File: src/rtl/uart_pkg.sv
// Shared types and helpers for the UART transmit path.
package uart_pkg;

  typedef enum logic [2:0] {
    IDLE,
    START,
    DATA,
    PARITY,
    STOP
  } uart_state_t;

  // Clocks per bit, rounded to the nearest integer.
  function automatic int uart_div(input int clk_freq, input int baud);
    return (clk_freq + baud / 2) / baud;
  endfunction

endpackage

File: src/rtl/uart_tx_drain_if.sv
// FIFO read-port bundle between a first-word-fall-through FIFO and its drain.
interface uart_tx_drain_if #(
  parameter int WIDTH = 8
);
  // fifo_data_in is valid whenever fifo_empty_in is low; a one-cycle
  // fifo_rd_out pulse pops the head at the next clock edge and is never
  // raised while fifo_empty_in is high.
  logic [WIDTH-1:0] fifo_data_in;
  logic             fifo_empty_in;
  logic             fifo_rd_out;

  modport master (
    input  fifo_data_in,
    input  fifo_empty_in,
    output fifo_rd_out
  );

  modport slave (
    output fifo_data_in,
    output fifo_empty_in,
    input  fifo_rd_out
  );
endinterface

File: src/rtl/uart_baud_tick.sv
// Bit-period counter: counts 0..DIV-1 and flags the last clock of each bit.
module uart_baud_tick #(
  parameter int DIV = 8
) (
  input  logic CLK,
  input  logic rst_in,
  input  logic clear_in,
  output logic tick_out
);
  localparam int CW = (DIV > 1) ? $clog2(DIV) : 1;
  localparam logic [CW-1:0] LAST = CW'(DIV - 1);

  logic [CW-1:0] r_cnt;

  always_ff @(posedge CLK or posedge rst_in) begin
    if (rst_in) begin
      r_cnt <= '0;
    end else if (clear_in || tick_out) begin
      r_cnt <= '0;
    end else begin
      r_cnt <= r_cnt + 1'b1;
    end
  end

  assign tick_out = (r_cnt == LAST);
endmodule

File: src/rtl/uart_tx_drain.sv
// Drains a FWFT FIFO into seamless back-to-back UART frames (8N1 by default).
// Define UART_TX_PARITY_EN to insert an even-parity bit between data and stop.
module uart_tx_drain
  import uart_pkg::*;
#(
  parameter int CLK_FREQ = 12000000,
  parameter int BAUD     = 115200,
  parameter int WIDTH    = 8
) (
  input  logic            CLK,
  input  logic            rst_in,
  uart_tx_drain_if.master fifo,
  output logic            tx_out,
  output logic            busy_out,
  output uart_state_t     state_out
);
  localparam int DIV = uart_div(CLK_FREQ, BAUD);
  localparam int BW  = (WIDTH > 1) ? $clog2(WIDTH) : 1;
  localparam logic [BW-1:0] LAST_BIT = BW'(WIDTH - 1);

  if (DIV < 2) begin : g_div_check
    $error("uart_tx_drain: clocks per bit must be at least 2");
  end

  uart_state_t      r_state, w_next;
  logic [WIDTH-1:0] r_shift, w_shift_nxt;
  logic [BW-1:0]    r_bit_cnt, w_bit_cnt_nxt;
  logic             r_tx, w_tx_nxt;
  logic             r_armed;
  logic             w_pop, w_tick, w_clear;
`ifdef UART_TX_PARITY_EN
  logic             r_par;
`endif

  uart_baud_tick #(.DIV(DIV)) u_baud (
    .CLK      (CLK),
    .rst_in   (rst_in),
    .clear_in (w_clear),
    .tick_out (w_tick)
  );

  always_comb begin
    w_next = r_state;
    w_pop  = 1'b0;
    case (r_state)
      IDLE: begin
        if (!fifo.fifo_empty_in && r_armed) begin
          w_pop  = 1'b1;
          w_next = START;
        end
      end
      START: if (w_tick) w_next = DATA;
      DATA: begin
        if (w_tick && (r_bit_cnt == LAST_BIT)) begin
`ifdef UART_TX_PARITY_EN
          w_next = PARITY;
`else
          w_next = STOP;
`endif
        end
      end
`ifdef UART_TX_PARITY_EN
      PARITY: if (w_tick) w_next = STOP;
`endif
      STOP: begin
        if (w_tick) begin
          if (!fifo.fifo_empty_in) begin
            w_pop  = 1'b1;
            w_next = START;
          end else begin
            w_next = IDLE;
          end
        end
      end
      default: w_next = IDLE;
    endcase
  end

  // Each state gets a fresh bit period; idle keeps the counter parked at zero.
  assign w_clear = (w_next != r_state) || (r_state == IDLE);

  always_comb begin
    w_shift_nxt   = r_shift;
    w_bit_cnt_nxt = '0;
    if (w_pop) begin
      w_shift_nxt = fifo.fifo_data_in;
    end else if ((r_state == DATA) && w_tick) begin
      w_shift_nxt = r_shift >> 1;
    end
    if (r_state == DATA) begin
      if (w_tick) begin
        w_bit_cnt_nxt = (r_bit_cnt == LAST_BIT) ? '0 : r_bit_cnt + 1'b1;
      end else begin
        w_bit_cnt_nxt = r_bit_cnt;
      end
    end
  end

  // The line is driven from a register, so it is computed from the next state.
  always_comb begin
    w_tx_nxt = 1'b1;
    case (w_next)
      START:   w_tx_nxt = 1'b0;
      DATA:    w_tx_nxt = w_shift_nxt[0];
`ifdef UART_TX_PARITY_EN
      PARITY:  w_tx_nxt = r_par;
`endif
      default: w_tx_nxt = 1'b1;
    endcase
  end

  // r_armed holds off the first pop for one cycle after reset release.
  always_ff @(posedge CLK or posedge rst_in) begin
    if (rst_in) begin
      r_state   <= IDLE;
      r_shift   <= '0;
      r_bit_cnt <= '0;
      r_tx      <= 1'b1;
      r_armed   <= 1'b0;
    end else begin
      r_state   <= w_next;
      r_shift   <= w_shift_nxt;
      r_bit_cnt <= w_bit_cnt_nxt;
      r_tx      <= w_tx_nxt;
      r_armed   <= 1'b1;
    end
  end

`ifdef UART_TX_PARITY_EN
  always_ff @(posedge CLK or posedge rst_in) begin
    if (rst_in) begin
      r_par <= 1'b0;
    end else if (w_pop) begin
      r_par <= ^fifo.fifo_data_in;
    end
  end
`endif

  assign fifo.fifo_rd_out = w_pop;
  assign tx_out           = r_tx;
  assign busy_out         = (r_state != IDLE);
  assign state_out        = r_state;
endmodule

File: src/flat_wrapper.sv
// flat-port wrapper written by rule: the top's interface ports become plain ports
module uart_tx_drain_flat import uart_pkg::*;
#(
  parameter int CLK_FREQ = 12000000,
  parameter int BAUD     = 115200,
  parameter int WIDTH    = 8
)
  (CLK, rst_in, tx_out, busy_out, state_out, fifo_fifo_data_in, fifo_fifo_empty_in, fifo_fifo_rd_out);
  uart_tx_drain_if #(.WIDTH(WIDTH)) fifo_i ();
  input  logic CLK;
  input  logic rst_in;
  output logic tx_out;
  output logic busy_out;
  output uart_state_t state_out;
  input wire logic [$bits(fifo_i.fifo_data_in)-1:0] fifo_fifo_data_in;
  input wire logic [$bits(fifo_i.fifo_empty_in)-1:0] fifo_fifo_empty_in;
  output wire logic [$bits(fifo_i.fifo_rd_out)-1:0] fifo_fifo_rd_out;
  assign fifo_i.fifo_data_in = fifo_fifo_data_in;
  assign fifo_i.fifo_empty_in = fifo_fifo_empty_in;
  assign fifo_fifo_rd_out = fifo_i.fifo_rd_out;
  uart_tx_drain #(.CLK_FREQ(CLK_FREQ), .BAUD(BAUD), .WIDTH(WIDTH)) u_core (.CLK(CLK), .rst_in(rst_in), .fifo(fifo_i), .tx_out(tx_out), .busy_out(busy_out), .state_out(state_out));
endmodule
File: config.mk
export PLATFORM = asap7
export DESIGN_NAME = uart_tx_drain_flat
export DESIGN_NICKNAME = d
export VERILOG_FILES = /design/src/rtl/uart_pkg.sv /design/src/rtl/uart_tx_drain_if.sv /design/src/rtl/uart_baud_tick.sv /design/src/rtl/uart_tx_drain.sv /design/src/flat_wrapper.sv
export SDC_FILE = /design/constraint.sdc
export NUM_CORES = 1
export LEC_CHECK = 0
export BUFFER_PORTS_ARGS = -buffer_cell BUFx2_ASAP7_75t_R
export CORE_MARGIN = 1
export CORE_UTILIZATION = 40
export CORNER = BC
export CTS_BUF_LIST = BUFx2_ASAP7_75t_R BUFx4_ASAP7_75t_R BUFx8_ASAP7_75t_R
export DETAILED_ROUTE_END_ITERATION = 10
export GPL_TIMING_DRIVEN = 0
export HOLD_SLACK_MARGIN = 3.0
export SYNTH_ARGS = -nofsm -noshare
export SYNTH_HDL_FRONTEND = slang
export SYNTH_SLANG_ARGS = --single-unit
export TNS_END_PERCENT = 30
File: constraint.sdc
# times in ps, capacitances in fF
create_clock -name CLK -period 310 [get_ports CLK]
set_input_delay 46.5 -clock CLK [delete_from_list [all_inputs] [get_ports CLK]]
set_output_delay 46.5 -clock CLK [all_outputs]
set_load 3 [all_outputs]
# [Word level (Yosys, flattened, before mapping)]
# Cells that the tools add are included.
[classes] muxes=17 add_sub_neg=2 eq_ne=9 n_reduce_logical=9
[op_table] operator="$mux W3" n=7
[op_table] operator="$mux W8" n=2
[op_table] operator="$pmux W3 S4" n=1
[op_table] operator="$add A7 B1 Y7 const B" n=1
[op_table] operator="$eq A7 B7 Y1 const B" n=1
[op_table] operator="$mux W7" n=1
[op_table] operator="$eq A3 B1 Y1 const B" n=2
[op_table] operator="$eq A3 B2 Y1 const B" n=2
[op_table] operator="$eq A3 B3 Y1 const B" n=2
[op_table] operator="$mux W1" n=4
[op_table] operator="$pmux W1 S2" n=2
[op_table] operator="$add A3 B1 Y3 const B" n=1
[op_table] operator="$logic_and A1 B1 Y1" n=3
[op_table] operator="$logic_not A3 Y1" n=1
[op_table] operator="$ne A3 B3 Y1" n=1
[op_table] operator="$reduce_bool A3 Y1" n=1
[op_table] operator="$logic_or A1 B1 Y1" n=2
[op_table] operator="$ne A2 B2 Y1 const B" n=1
[op_table] operator="$reduce_bool A2 Y1" n=1
[op_table] operator="$logic_not A1 Y1" n=1
[totals] register_bits=23 wordCells=44 inputBits=11 out_inout_bits=6

# [Longest topological paths before layout]
# Gate-level depths: netlist of run 1.
[logic_depth] word_depth=8 depth_mapped=6 depth_no_buf=5

# [Cells and area by module]
# From an unflattened synthesis of run 1, not the netlist that was laid out.
[unflattened] hier_cells=132 hier_area_um2=19.610
[by_module_without_submodules] module="uart_tx_drain" n_inst=1 seq_area_each_um2=6.065 area_per_inst_um2=13.268 cells_per_inst=90
[by_module_without_submodules] module="uart_baud_tick" n_inst=1 seq_area_each_um2=2.654 area_per_inst_um2=6.342 cells_per_inst=42

# [Worst setup path before layout of run 1]
# Ideal clock, no wire load.
[synth_timing] path_type="register -> register" startpoint="reg u_core.u_baud.r_cnt[0]" endpoint="reg u_core.r_bit_cnt[2]" setup_ps=14.6 stages_incl_launch_ff=7 arrival_ps=198.1 slack_ps=97.3 required_time_ps=295.4 path_buffers=1 synth_period_minus_slack_ps=212.7 cell_sequence="DFFASRHQNx1 -> OR3x1 -> OR5x1 -> BUFx6f -> OR3x1 -> XOR2x2 -> AND2x4"
[synth_between] elab_chain_cells=2
[synth_lines] item="from (decl)" line="uart_baud_tick.sv:13" rtl="logic [CW-1:0] r_cnt;"
[synth_lines] item="from (signal assigned)" line="uart_baud_tick.sv:21" rtl="r_cnt <= r_cnt + 1'b1;"
[synth_lines] item="$eq A7 B7 Y1" line="uart_baud_tick.sv:25" rtl="assign tick_out = (r_cnt == LAST);"
[synth_lines] item="$ne A2 B2 Y1 (no line)"
[synth_lines] item="to (signal assigned)" line="uart_tx_drain.sv:123" rtl="r_bit_cnt <= w_bit_cnt_nxt;"
[synth_lines] item="to (decl)" line="uart_tx_drain.sv:27" rtl="logic [BW-1:0] r_bit_cnt, w_bit_cnt_nxt;"
# No other way between the ends.
# A chain may end at the register's enable or synchronous reset.

# [Final worst setup path of run 1]
[layout_timing] startpoint="reg u_core.u_baud.r_cnt[0]" endpoint="out fifo_fifo_rd_out"
[layout_between] elab_chain_cells=3
[layout_lines] item="$eq A7 B7 Y1" line="uart_baud_tick.sv:25"
[layout_lines] item="$mux W1" line="uart_tx_drain.sv:66" rtl="if (w_tick) begin"
[layout_lines] item="$pmux W1 S2" line="uart_tx_drain.sv:45" rtl="case (r_state)"
[layout_lines] item="to (decl)" line="flat_wrapper.sv:17" rtl="output wire logic [$bits(fifo_i.fifo_rd_out)-1:0] fifo_fifo_rd_out;"
# No other way between the ends.

==> results of run 1 <==
==> per-layer routing <==
layer  vias up  routed length, µm
M7           -                  0
M1         447                  -
M2         647                105
M5           0                 16
M3          60                139
M4          15                 23
M6           0                  0
==> critical path, stage by stage (launching register included) <==
cell and delay [ps]:
DFFASRHQNx1 61, NOR3x1 20, AND5x1 37, AO32x1 31, BUFx6f 21, BUFx2 19
==> cell usage in the layout, fill, tap and decap left out, types with 3 or more instances in the layout <==
master,count
TIEHIx1,24
DFFASRHQNx1,23
BUFx2,22
INVx1,20
AND3x1,12
AO21x1,12
AO32x1,7
OR3x1,6
NAND2x1,5
AND2x2,4
OAI21x1,4
XOR2x2,3
==> logic make-up after synthesis <==
family | share of synthesized area, %
flops | 51.46
buf+inv | 7.745
compound gates | 15.06
simple gates | 20.74
other cells | 0.2582
xor+xnor | 4.733
==> path summary, 6_finish.rpt <==
| kind | startpoint | endpoint | slack [ps] | cells past startpoint |
|---|---|---|---|---|
| min in group asynchronous | rst_in | u_core.u_baud.r_cnt[4] | 43 | 2 |
| worst min register to register | u_core.r_shift[4] | u_core.r_shift[4] | 49 | 2 |
| max in group asynchronous | rst_in | u_core.tx_out | 213 | 2 |
| worst max register to register | u_core.u_baud.r_cnt[0] | u_core.r_bit_cnt[2] | 88 | 6 |
| worst min-delay path | fifo_fifo_data_in[0] | u_core.r_shift[0] | 22 | 3 |
| worst max-delay path | u_core.u_baud.r_cnt[0] | fifo_fifo_rd_out | 36 | 5 |
==> layout make-up <==
class | instances | area, µm²
clock buffers | 4 | 0.2916
well taps | 46 | 1.341
tie cells | 24 | 1.050
plain buffers | 4 | 0.4374
inverters | 20 | 0.8748
fillers | 219 | 19.49
flip-flops and latches | 23 | 8.719
multi-input cells | 66 | 6.867
repair buffers | 16 | 1.166
==> where the power goes <==
part	total [mW]	internal, mW	switching (mW)
Combinational	0.0898	0.0472	0.0426
Sequential	0.151	0.125	0.0253
Clock	0.0494	0.0173	0.0321
Total	0.290	0.190	0.100
==> flip-flops by register name, summed over array words and instances, names as in the netlist <==
register / cells
u_core.r_armed: 1
u_core.r_bit_cnt: 3
u_core.r_shift: 8
u_core.state_out: 3
u_core.tx_out: 1
u_core.u_baud.r_cnt: 7
==> metrics by stage <==
| step | power (mW) | hold slack, ps | utilization (%) |
|---|---|---|---|
| 6_report | 0.2900 | 21.83 | 51.56 |
| 5_1_grt | 0.3018 | 20.31 | 51.56 |
| 4_1_cts | 0.2928 | 20.64 | 51.56 |
| 3_5_place_dp | 0.2438 | 48.30 | 50.83 |
| 3_3_place_gp | 0.2414 | 47.50 | 50.83 |
| 2_1_floorplan | 0.2289 | 46.44 | - |
==> out/qor.txt, run 1 <==
Yosys Warn Count: 1
syn_area_per_cell: 0.1486 µm²
ANT nets after route: 0
synth unique cells: 23
CTS tree: done
final period utilization: 88.36%
largest area contributor in the netlist: DFFASRHQNx1
Setup Skew: 2.647 ps
RSZ-0062 raised after global routing: false
critical path class: flop to output port
largest net degree at the start of global routing: 24
post-layout net count: 169
CTS Hold Bufs: 0
mapped cell area: 16.94 µm²
Hold Violations, Final: 0
deepest clock path buffer count: 2
Resized cells post-CTS: 0
worst-path fanout max: 10
final slew viol count: 0
outcome: complete, no violations
synth cell count leaders: 23 x DFFASRHQNx1, 20 x INVx1, 12 x AND3x1, 12 x AO21x1, 7 x AO32x1
Setup crit start kind: flop
WP data required: 264 ps
WP data arrival: 227 ps
Setup WS pre-CTS: 78.96 ps
post-synthesis cell count: 114
Leak Pwr: 9.652 nW
pwr dens: 13980 nW/µm²
H-tree depth: 1
fin cells: 203
Clk pin slew, worst setup/hold paths: 27 ps
fmax: 3.651 GHz
Worst Hold Class: primary input to flop
clock sink count: 23
M3 GRT Util: 10.87%
Inserted Clock Buffers: 3
RD Place Congestion: 0.4789
vias: 1169
full die area: 72.39 µm²
ANT cells: 0
Cells after DPL: 199
Post-CTS Setup Bufs: 0
final worst slack: 36.08 ps
Initial Util: 42.10%
IO Port Bufs: 16
global-route wire length before repair: 485 µm
Setup TNS Final: 0 ps
GR peak layer: M2
chip height: 8.508 µm
GR Util M4: 1.549%
VDD IR max: 3258 µV
Worst-Margin Slew: 146.6 ps
Slew Limit Headroom: 54.20%
vias in the first global route: 1114
register area share after synthesis: 51.46%
Clock Tree Root: BUFx2
area added between synthesis and finish: 22.46%
DRC: 0
CORE AREA: 40.24 µm²
io pins: 17
synth top area cells: DFFASRHQNx1 51%, AND3x1 6.2%, AO21x1 6.2%
DP Area: 20.46 µm²
row cnt: 23
Top FF cell, synth: DFFASRHQNx1
Final Instance Area: 20.75 µm²
count leader, synth: DFFASRHQNx1
ys async rst share: 100.0%
area share of the largest cell type after synthesis: 51.46%
CP endpoint kind: output port
Seq cells post-synth: 23
Tot GR Track Use: 5.424%
GRT overflow: 0
DRT iter0 DRCs: 46
later-pin clock latency in the skew report: 35 ps
WL per Instance: 1.399 µm
detailed-router iteration count before antenna repair: 2
# setup viols final: 0
hpwl dp: 220.7 µm
DRT Wirelength: 284 µm
Tmin final: 273.9 ps
fraction of layout cells with a size suffix above 1: 23.57%
GR Util M2: 11.75%
routed vias/inst: 5.759
max-cap violation count: 0
die span in x: 8.508 µm
(Power assumes the default switching activity.)
==> run 2, diff against run 1 <==
--- a/config.mk
+++ b/config.mk
@@ -7,12 +7,13 @@
 export LEC_CHECK = 0
 export BUFFER_PORTS_ARGS = -buffer_cell BUFx2_ASAP7_75t_R
 export CORE_MARGIN = 1
-export CORE_UTILIZATION = 40
+export CORE_UTILIZATION = 55
 export CORNER = BC
 export CTS_BUF_LIST = BUFx2_ASAP7_75t_R BUFx4_ASAP7_75t_R BUFx8_ASAP7_75t_R
 export DETAILED_ROUTE_END_ITERATION = 10
 export GPL_TIMING_DRIVEN = 0
 export HOLD_SLACK_MARGIN = 3.0
+export PLACE_DENSITY = 0.78
 export SYNTH_ARGS = -nofsm -noshare
 export SYNTH_HDL_FRONTEND = slang
 export SYNTH_SLANG_ARGS = --single-unit
==> out/qor.txt, run 2 (synthesis results as in run 1) <==
Fillers: 163
routed vias/inst: 5.970
CTS Hold Bufs: 0
fin util: 69.12%
Setup Skew: 2.736 ps
final slew viol count: 0
internal power: 0.1870 mW
RD Place Congestion: 0.4802
fraction of layout cells with a size suffix above 1: 23.57%
io pins: 17
VDD IR max: 6844 µV
die span in x: 7.550 µm
Final Instance Area: 20.56 µm²
chip height: 7.550 µm
fmax: 3.667 GHz
Clock Tree Root: BUFx2
hpwl dp: 226.7 µm
commonest non-fill, non-tap cell in the layout: TIEHIx1
Sw Share: 35.31%
CP delay by family, top: flip-flops
max-cap violation count: 0
Hold Violations, Final: 0
area added between synthesis and finish: 21.34%
max reg flops: 8
vias: 1176
pwr dens: 14060 nW/µm²
Tmin final: 272.7 ps
RSZ-0062 raised after global routing: false
full die area: 57.00 µm²
Tot GR Track Use: 6.296%
Clk pin slew, worst setup/hold paths: 28 ps
WP data arrival: 226 ps
final period utilization: 87.97%
GRT overflow: 0
ANT cells: 0
Initial Util: 56.96%
Psw: 0.1021 mW
# setup viols final: 0
CTS tree: done
Worst-Margin Slew: 141.1 ps
Comb pwr share: 31.2%
clock power share: 16.5%
clock sink count: 23
CP max stage cell: DFFASRHQNx1
Top Registers: u_core.r_shift (8), u_core.u_baud.r_cnt (7)
outcome: complete, no violations
DRT iter0 DRCs: 34
Post-CTS Setup Bufs: 0
ANT nets after route: 0
detailed-router iteration count before antenna repair: 4
Reg power frac: 52.3%
DP Area: 20.28 µm²
DRC: 0
Worst Hold Class: primary input to flop
WL per Instance: 1.447 µm
worst-path fanout max: 10
critical path class: flop to output port
Setup TNS Final: 0 ps
Largest Register: u_core.r_shift
post-layout net count: 169
worst-path cell chain: NOR3x1 > AND5x1 > AO32x1 > BUFx6f > BUFx2
most frequent cells in the layout: 24 x TIEHIx1, 23 x DFFASRHQNx1, 21 x BUFx2, 20 x INVx1
Slew Limit Headroom: 55.90%
WP data required: 264 ps
IO Port Bufs: 16
Hold Slack: 21.02 ps
largest net degree at the start of global routing: 24
later-pin clock latency in the skew report: 35 ps
vias in the first global route: 1122
CP max stage delay: 61 ps
Inserted Clock Buffers: 3
final worst slack: 37.28 ps
H-tree depth: 1
CORE AREA: 29.74 µm²
deepest clock path buffer count: 2
DRT Wirelength: 285 µm
Resized cells post-CTS: 0
Leak Pwr: 9.641 nW
CP endpoint kind: output port
Buf/Inv on CP: 2
Setup WS pre-CTS: 81.19 ps
Setup crit start kind: flop
global-route wire length before repair: 466 µm
row cnt: 20
-- run 2: changes by cell type in the layout (fill, tap and decap cells not counted), sizes merged --
| cell | change |
|---|---|
| BUF | -1 |
| INV | +1 |
-- run 2: cell type report --
type	instances	area [µm²]	share of cell area, %
Sequential cell	23	8.719	42.41
Clock buffer	3	0.2187	1.064
Buffer	4	0.4374	2.128
Clock inverter	1	0.05832	0.2837
Multi-Input combinational cell	66	6.867	33.40
Inverter	20	0.8748	4.255
Timing Repair Buffer	16	1.166	5.674
Tie cell	24	1.050	5.106
Tap cell	40	1.166	5.674
-- run 2: per-layer routing --
layer  GRT usage [%]  wire length (µm)  vias up
M1                 -                 -      447
M2             12.64                92      627
M3             13.03               149       87
M4             1.653                25       15
M5             3.524                17        0
M6                 0                 0        0
M7                 0                 0        -
-- run 2: stage by stage --
stage,total power [mW],cells
2_1_floorplan,0.2289,137
3_3_place_gp,0.2409,193
3_5_place_dp,0.2440,193
4_1_cts,0.2903,197
5_1_grt,0.2987,197
6_report,0.2891,197
-- run 2: tightest hold or removal path: cells and delay by family --
family,cells,cell delay [ps]
AO/OA/AOI/OAI,1,5
buffers and inverters,1,11
AND/OR/NAND/NOR,1,8
-- run 2: path summary, 6_finish.rpt --
kind / start / to / slack [ps] / cells past startpoint
max: u_core.u_baud.r_cnt[0] / fifo_fifo_rd_out / 37 / 5
min: fifo_fifo_data_in[0] / u_core.r_shift[0] / 21 / 3
max reg2reg: u_core.u_baud.r_cnt[0] / u_core.r_bit_cnt[2] / 87 / 6
min reg2reg: u_core.r_shift[2] / u_core.r_shift[2] / 49 / 2
max in group asynchronous: rst_in / u_core.tx_out / 216 / 2
min in group asynchronous: rst_in / u_core.u_baud.r_cnt[4] / 41 / 2
-- run 2: power by group through the flow --
stage	Sequential (mW)	Combinational, mW	Clock, mW
2_1_floorplan	0.151	0.0777	0
3_3_place_gp	0.153	0.0877	0
3_5_place_dp	0.154	0.0896	0
4_1_cts	0.151	0.0901	0.0488
5_1_grt	0.153	0.0941	0.0513
6_report	0.151	0.0902	0.0476
==> run 3, diff against run 2 <==
--- a/config.mk
+++ b/config.mk
@@ -5,6 +5,7 @@
 export SDC_FILE = /design/constraint.sdc
 export NUM_CORES = 1
 export LEC_CHECK = 0
+export ABC_CLOCK_PERIOD_IN_PS = 310
 export BUFFER_PORTS_ARGS = -buffer_cell BUFx2_ASAP7_75t_R
 export CORE_MARGIN = 1
 export CORE_UTILIZATION = 55
@@ -13,7 +14,7 @@
 export DETAILED_ROUTE_END_ITERATION = 10
 export GPL_TIMING_DRIVEN = 0
 export HOLD_SLACK_MARGIN = 3.0
-export PLACE_DENSITY = 0.78
+export PLACE_DENSITY = 0.76
 export SYNTH_ARGS = -nofsm -noshare
 export SYNTH_HDL_FRONTEND = slang
 export SYNTH_SLANG_ARGS = --single-unit
==> out/qor.txt, run 3 (synthesis results as in run 1) <==
outcome: complete, no violations
WP data required: 264 ps
final slew viol count: 0
max reg flops: 8
max-cap violation count: 0
Buf/Inv on CP: 2
worst reg2reg path startpoint: u_core.u_baud.r_cnt[0]
fin util: 69.17%
VDD IR max: 6058 µV
DRT iter0 DRCs: 36
Setup TNS Final: 0 ps
post-layout net count: 169
DP Area: 20.28 µm²
Inserted Clock Buffers: 3
GRT overflow: 0
Setup WS pre-CTS: 80.63 ps
# setup viols final: 0
internal power: 0.1899 mW
ANT nets after route: 0
WP depth: 5
critical path class: flop to output port
row cnt: 20
most frequent cells in the layout: 24 x TIEHIx1, 23 x DFFASRHQNx1, 22 x BUFx2, 20 x INVx1
Final Instance Area: 20.57 µm²
CORE AREA: 29.74 µm²
worst-path fanout max: 10
CP max stage delay: 61 ps
WL per Instance: 1.437 µm
Post-CTS Setup Bufs: 0
IO Port Bufs: 16
Tmin final: 274.1 ps
area added between synthesis and finish: 21.43%
Largest Register: u_core.r_shift
global-route wire length before repair: 486 µm
final worst slack: 35.93 ps
CP delay by family, top: flip-flops
chip height: 7.550 µm
vias in the first global route: 1157
Worst Setup EP: fifo_fifo_rd_out
final period utilization: 88.41%
Resized cells post-CTS: 0
CP max stage cell: DFFASRHQNx1
Tot GR Track Use: 6.560%
Psw: 0.1010 mW
clock sink count: 23
pwr dens: 14140 nW/µm²
fmax: 3.649 GHz
CP Launch Point: u_core.u_baud.r_cnt[0]
CTS tree: done
full die area: 57.00 µm²
Slew Limit Headroom: 55.86%
Sw Share: 34.72%
DRT Wirelength: 283 µm
clock power share: 17.1%
Leak Pwr: 9.652 nW
Initial Util: 56.96%
Clock Tree Root: BUFx2
WP data arrival: 228 ps
largest net degree at the start of global routing: 24
Hold Violations, Final: 0
DRC: 0
cells on worst reg2reg path: 6
worst-path cell chain: NOR3x1 > AND5x1 > AO32x1 > BUFx6f > BUFx2
hpwl dp: 216.8 µm
Worst-Margin Slew: 141.2 ps
fraction of layout cells with a size suffix above 1: 23.57%
FF-to-FF End: u_core.r_bit_cnt[2]
H-tree depth: 1
Worst Hold Class: primary input to flop
io pins: 17
Comb pwr share: 30.9%
Clk pin slew, worst setup/hold paths: 27 ps
Setup crit start kind: flop
routed vias/inst: 5.934
detailed-router iteration count before antenna repair: 3
commonest non-fill, non-tap cell in the layout: TIEHIx1
deepest clock path buffer count: 2
die span in x: 7.550 µm
Top Registers: u_core.r_shift (8), u_core.u_baud.r_cnt (7)
CP endpoint kind: output port
R2R setup slack: 86 ps
later-pin clock latency in the skew report: 35 ps
RSZ-0062 raised after global routing: false
Setup Skew: 3.079 ps
ANT cells: 0
hold path depth: 2
hold_sp: fifo_fifo_data_in[7]
RD Place Congestion: 0.5085
CTS Hold Bufs: 0
Reg power frac: 52.0%
vias: 1169
[run 3: changes by cell type in the layout (fill, tap and decap cells not counted), sizes merged]
cell and delta:
BUF +1, INV -1
[run 3: worst min-delay path by stage]
stage / to
2_1_floorplan: u_core.r_shift[2]
3_3_place_gp: u_core.r_shift[3]
3_5_place_dp: u_core.r_shift[2]
4_1_cts: u_core.r_shift[7]
5_1_grt: u_core.r_shift[7]
6_report: u_core.r_shift[7]
[run 3: power groups by stage]
stage,clock network [mW],logic (mW),registers (mW)
floorplan,0,0.0777,0.151
global placement,0,0.0875,0.153
finish,0.0498,0.0899,0.151
CTS,0.0510,0.0896,0.151
detailed placement,0,0.0891,0.154
global route,0.0544,0.0939,0.154
[run 3: area by class of cell]
type	instances	area, µm²
Buffer	4	0.4374
Clock buffer	4	0.2916
Fill cell	176	9.171
Inverter	20	0.8748
Multi-Input combinational cell	66	6.867
Sequential cell	23	8.719
Tap cell	40	1.166
Tie cell	24	1.050
Timing Repair Buffer	16	1.166
[run 3: per-layer routing]
metal	up-vias	global-route usage (%)	routed length, µm
M5	0	2.790	13
M3	76	13.57	148
M1	447	-	-
M4	14	2.085	26
M2	632	13.65	96
M6	0	0	0
M7	-	0	0
[run 3: stage by stage]
stage                     power [mW]  instances  hold WS (ps)
final                         0.2910        197         21.58
after global routing          0.3019        197         19.48
after CTS                     0.2922        197         20.82
after detailed placement      0.2436        193         47.72
after global placement        0.2410        193         47.46
after floorplan               0.2289        137         46.44
[run 3: worst register-to-register path, stage delays in order, from the launching register on]
cell,delay (ps)
DFFASRHQNx1,61
OR3x1,36
OR5x1,38
BUFx6f,18
OR3x1,24
XOR2x2,26
AND2x4,13
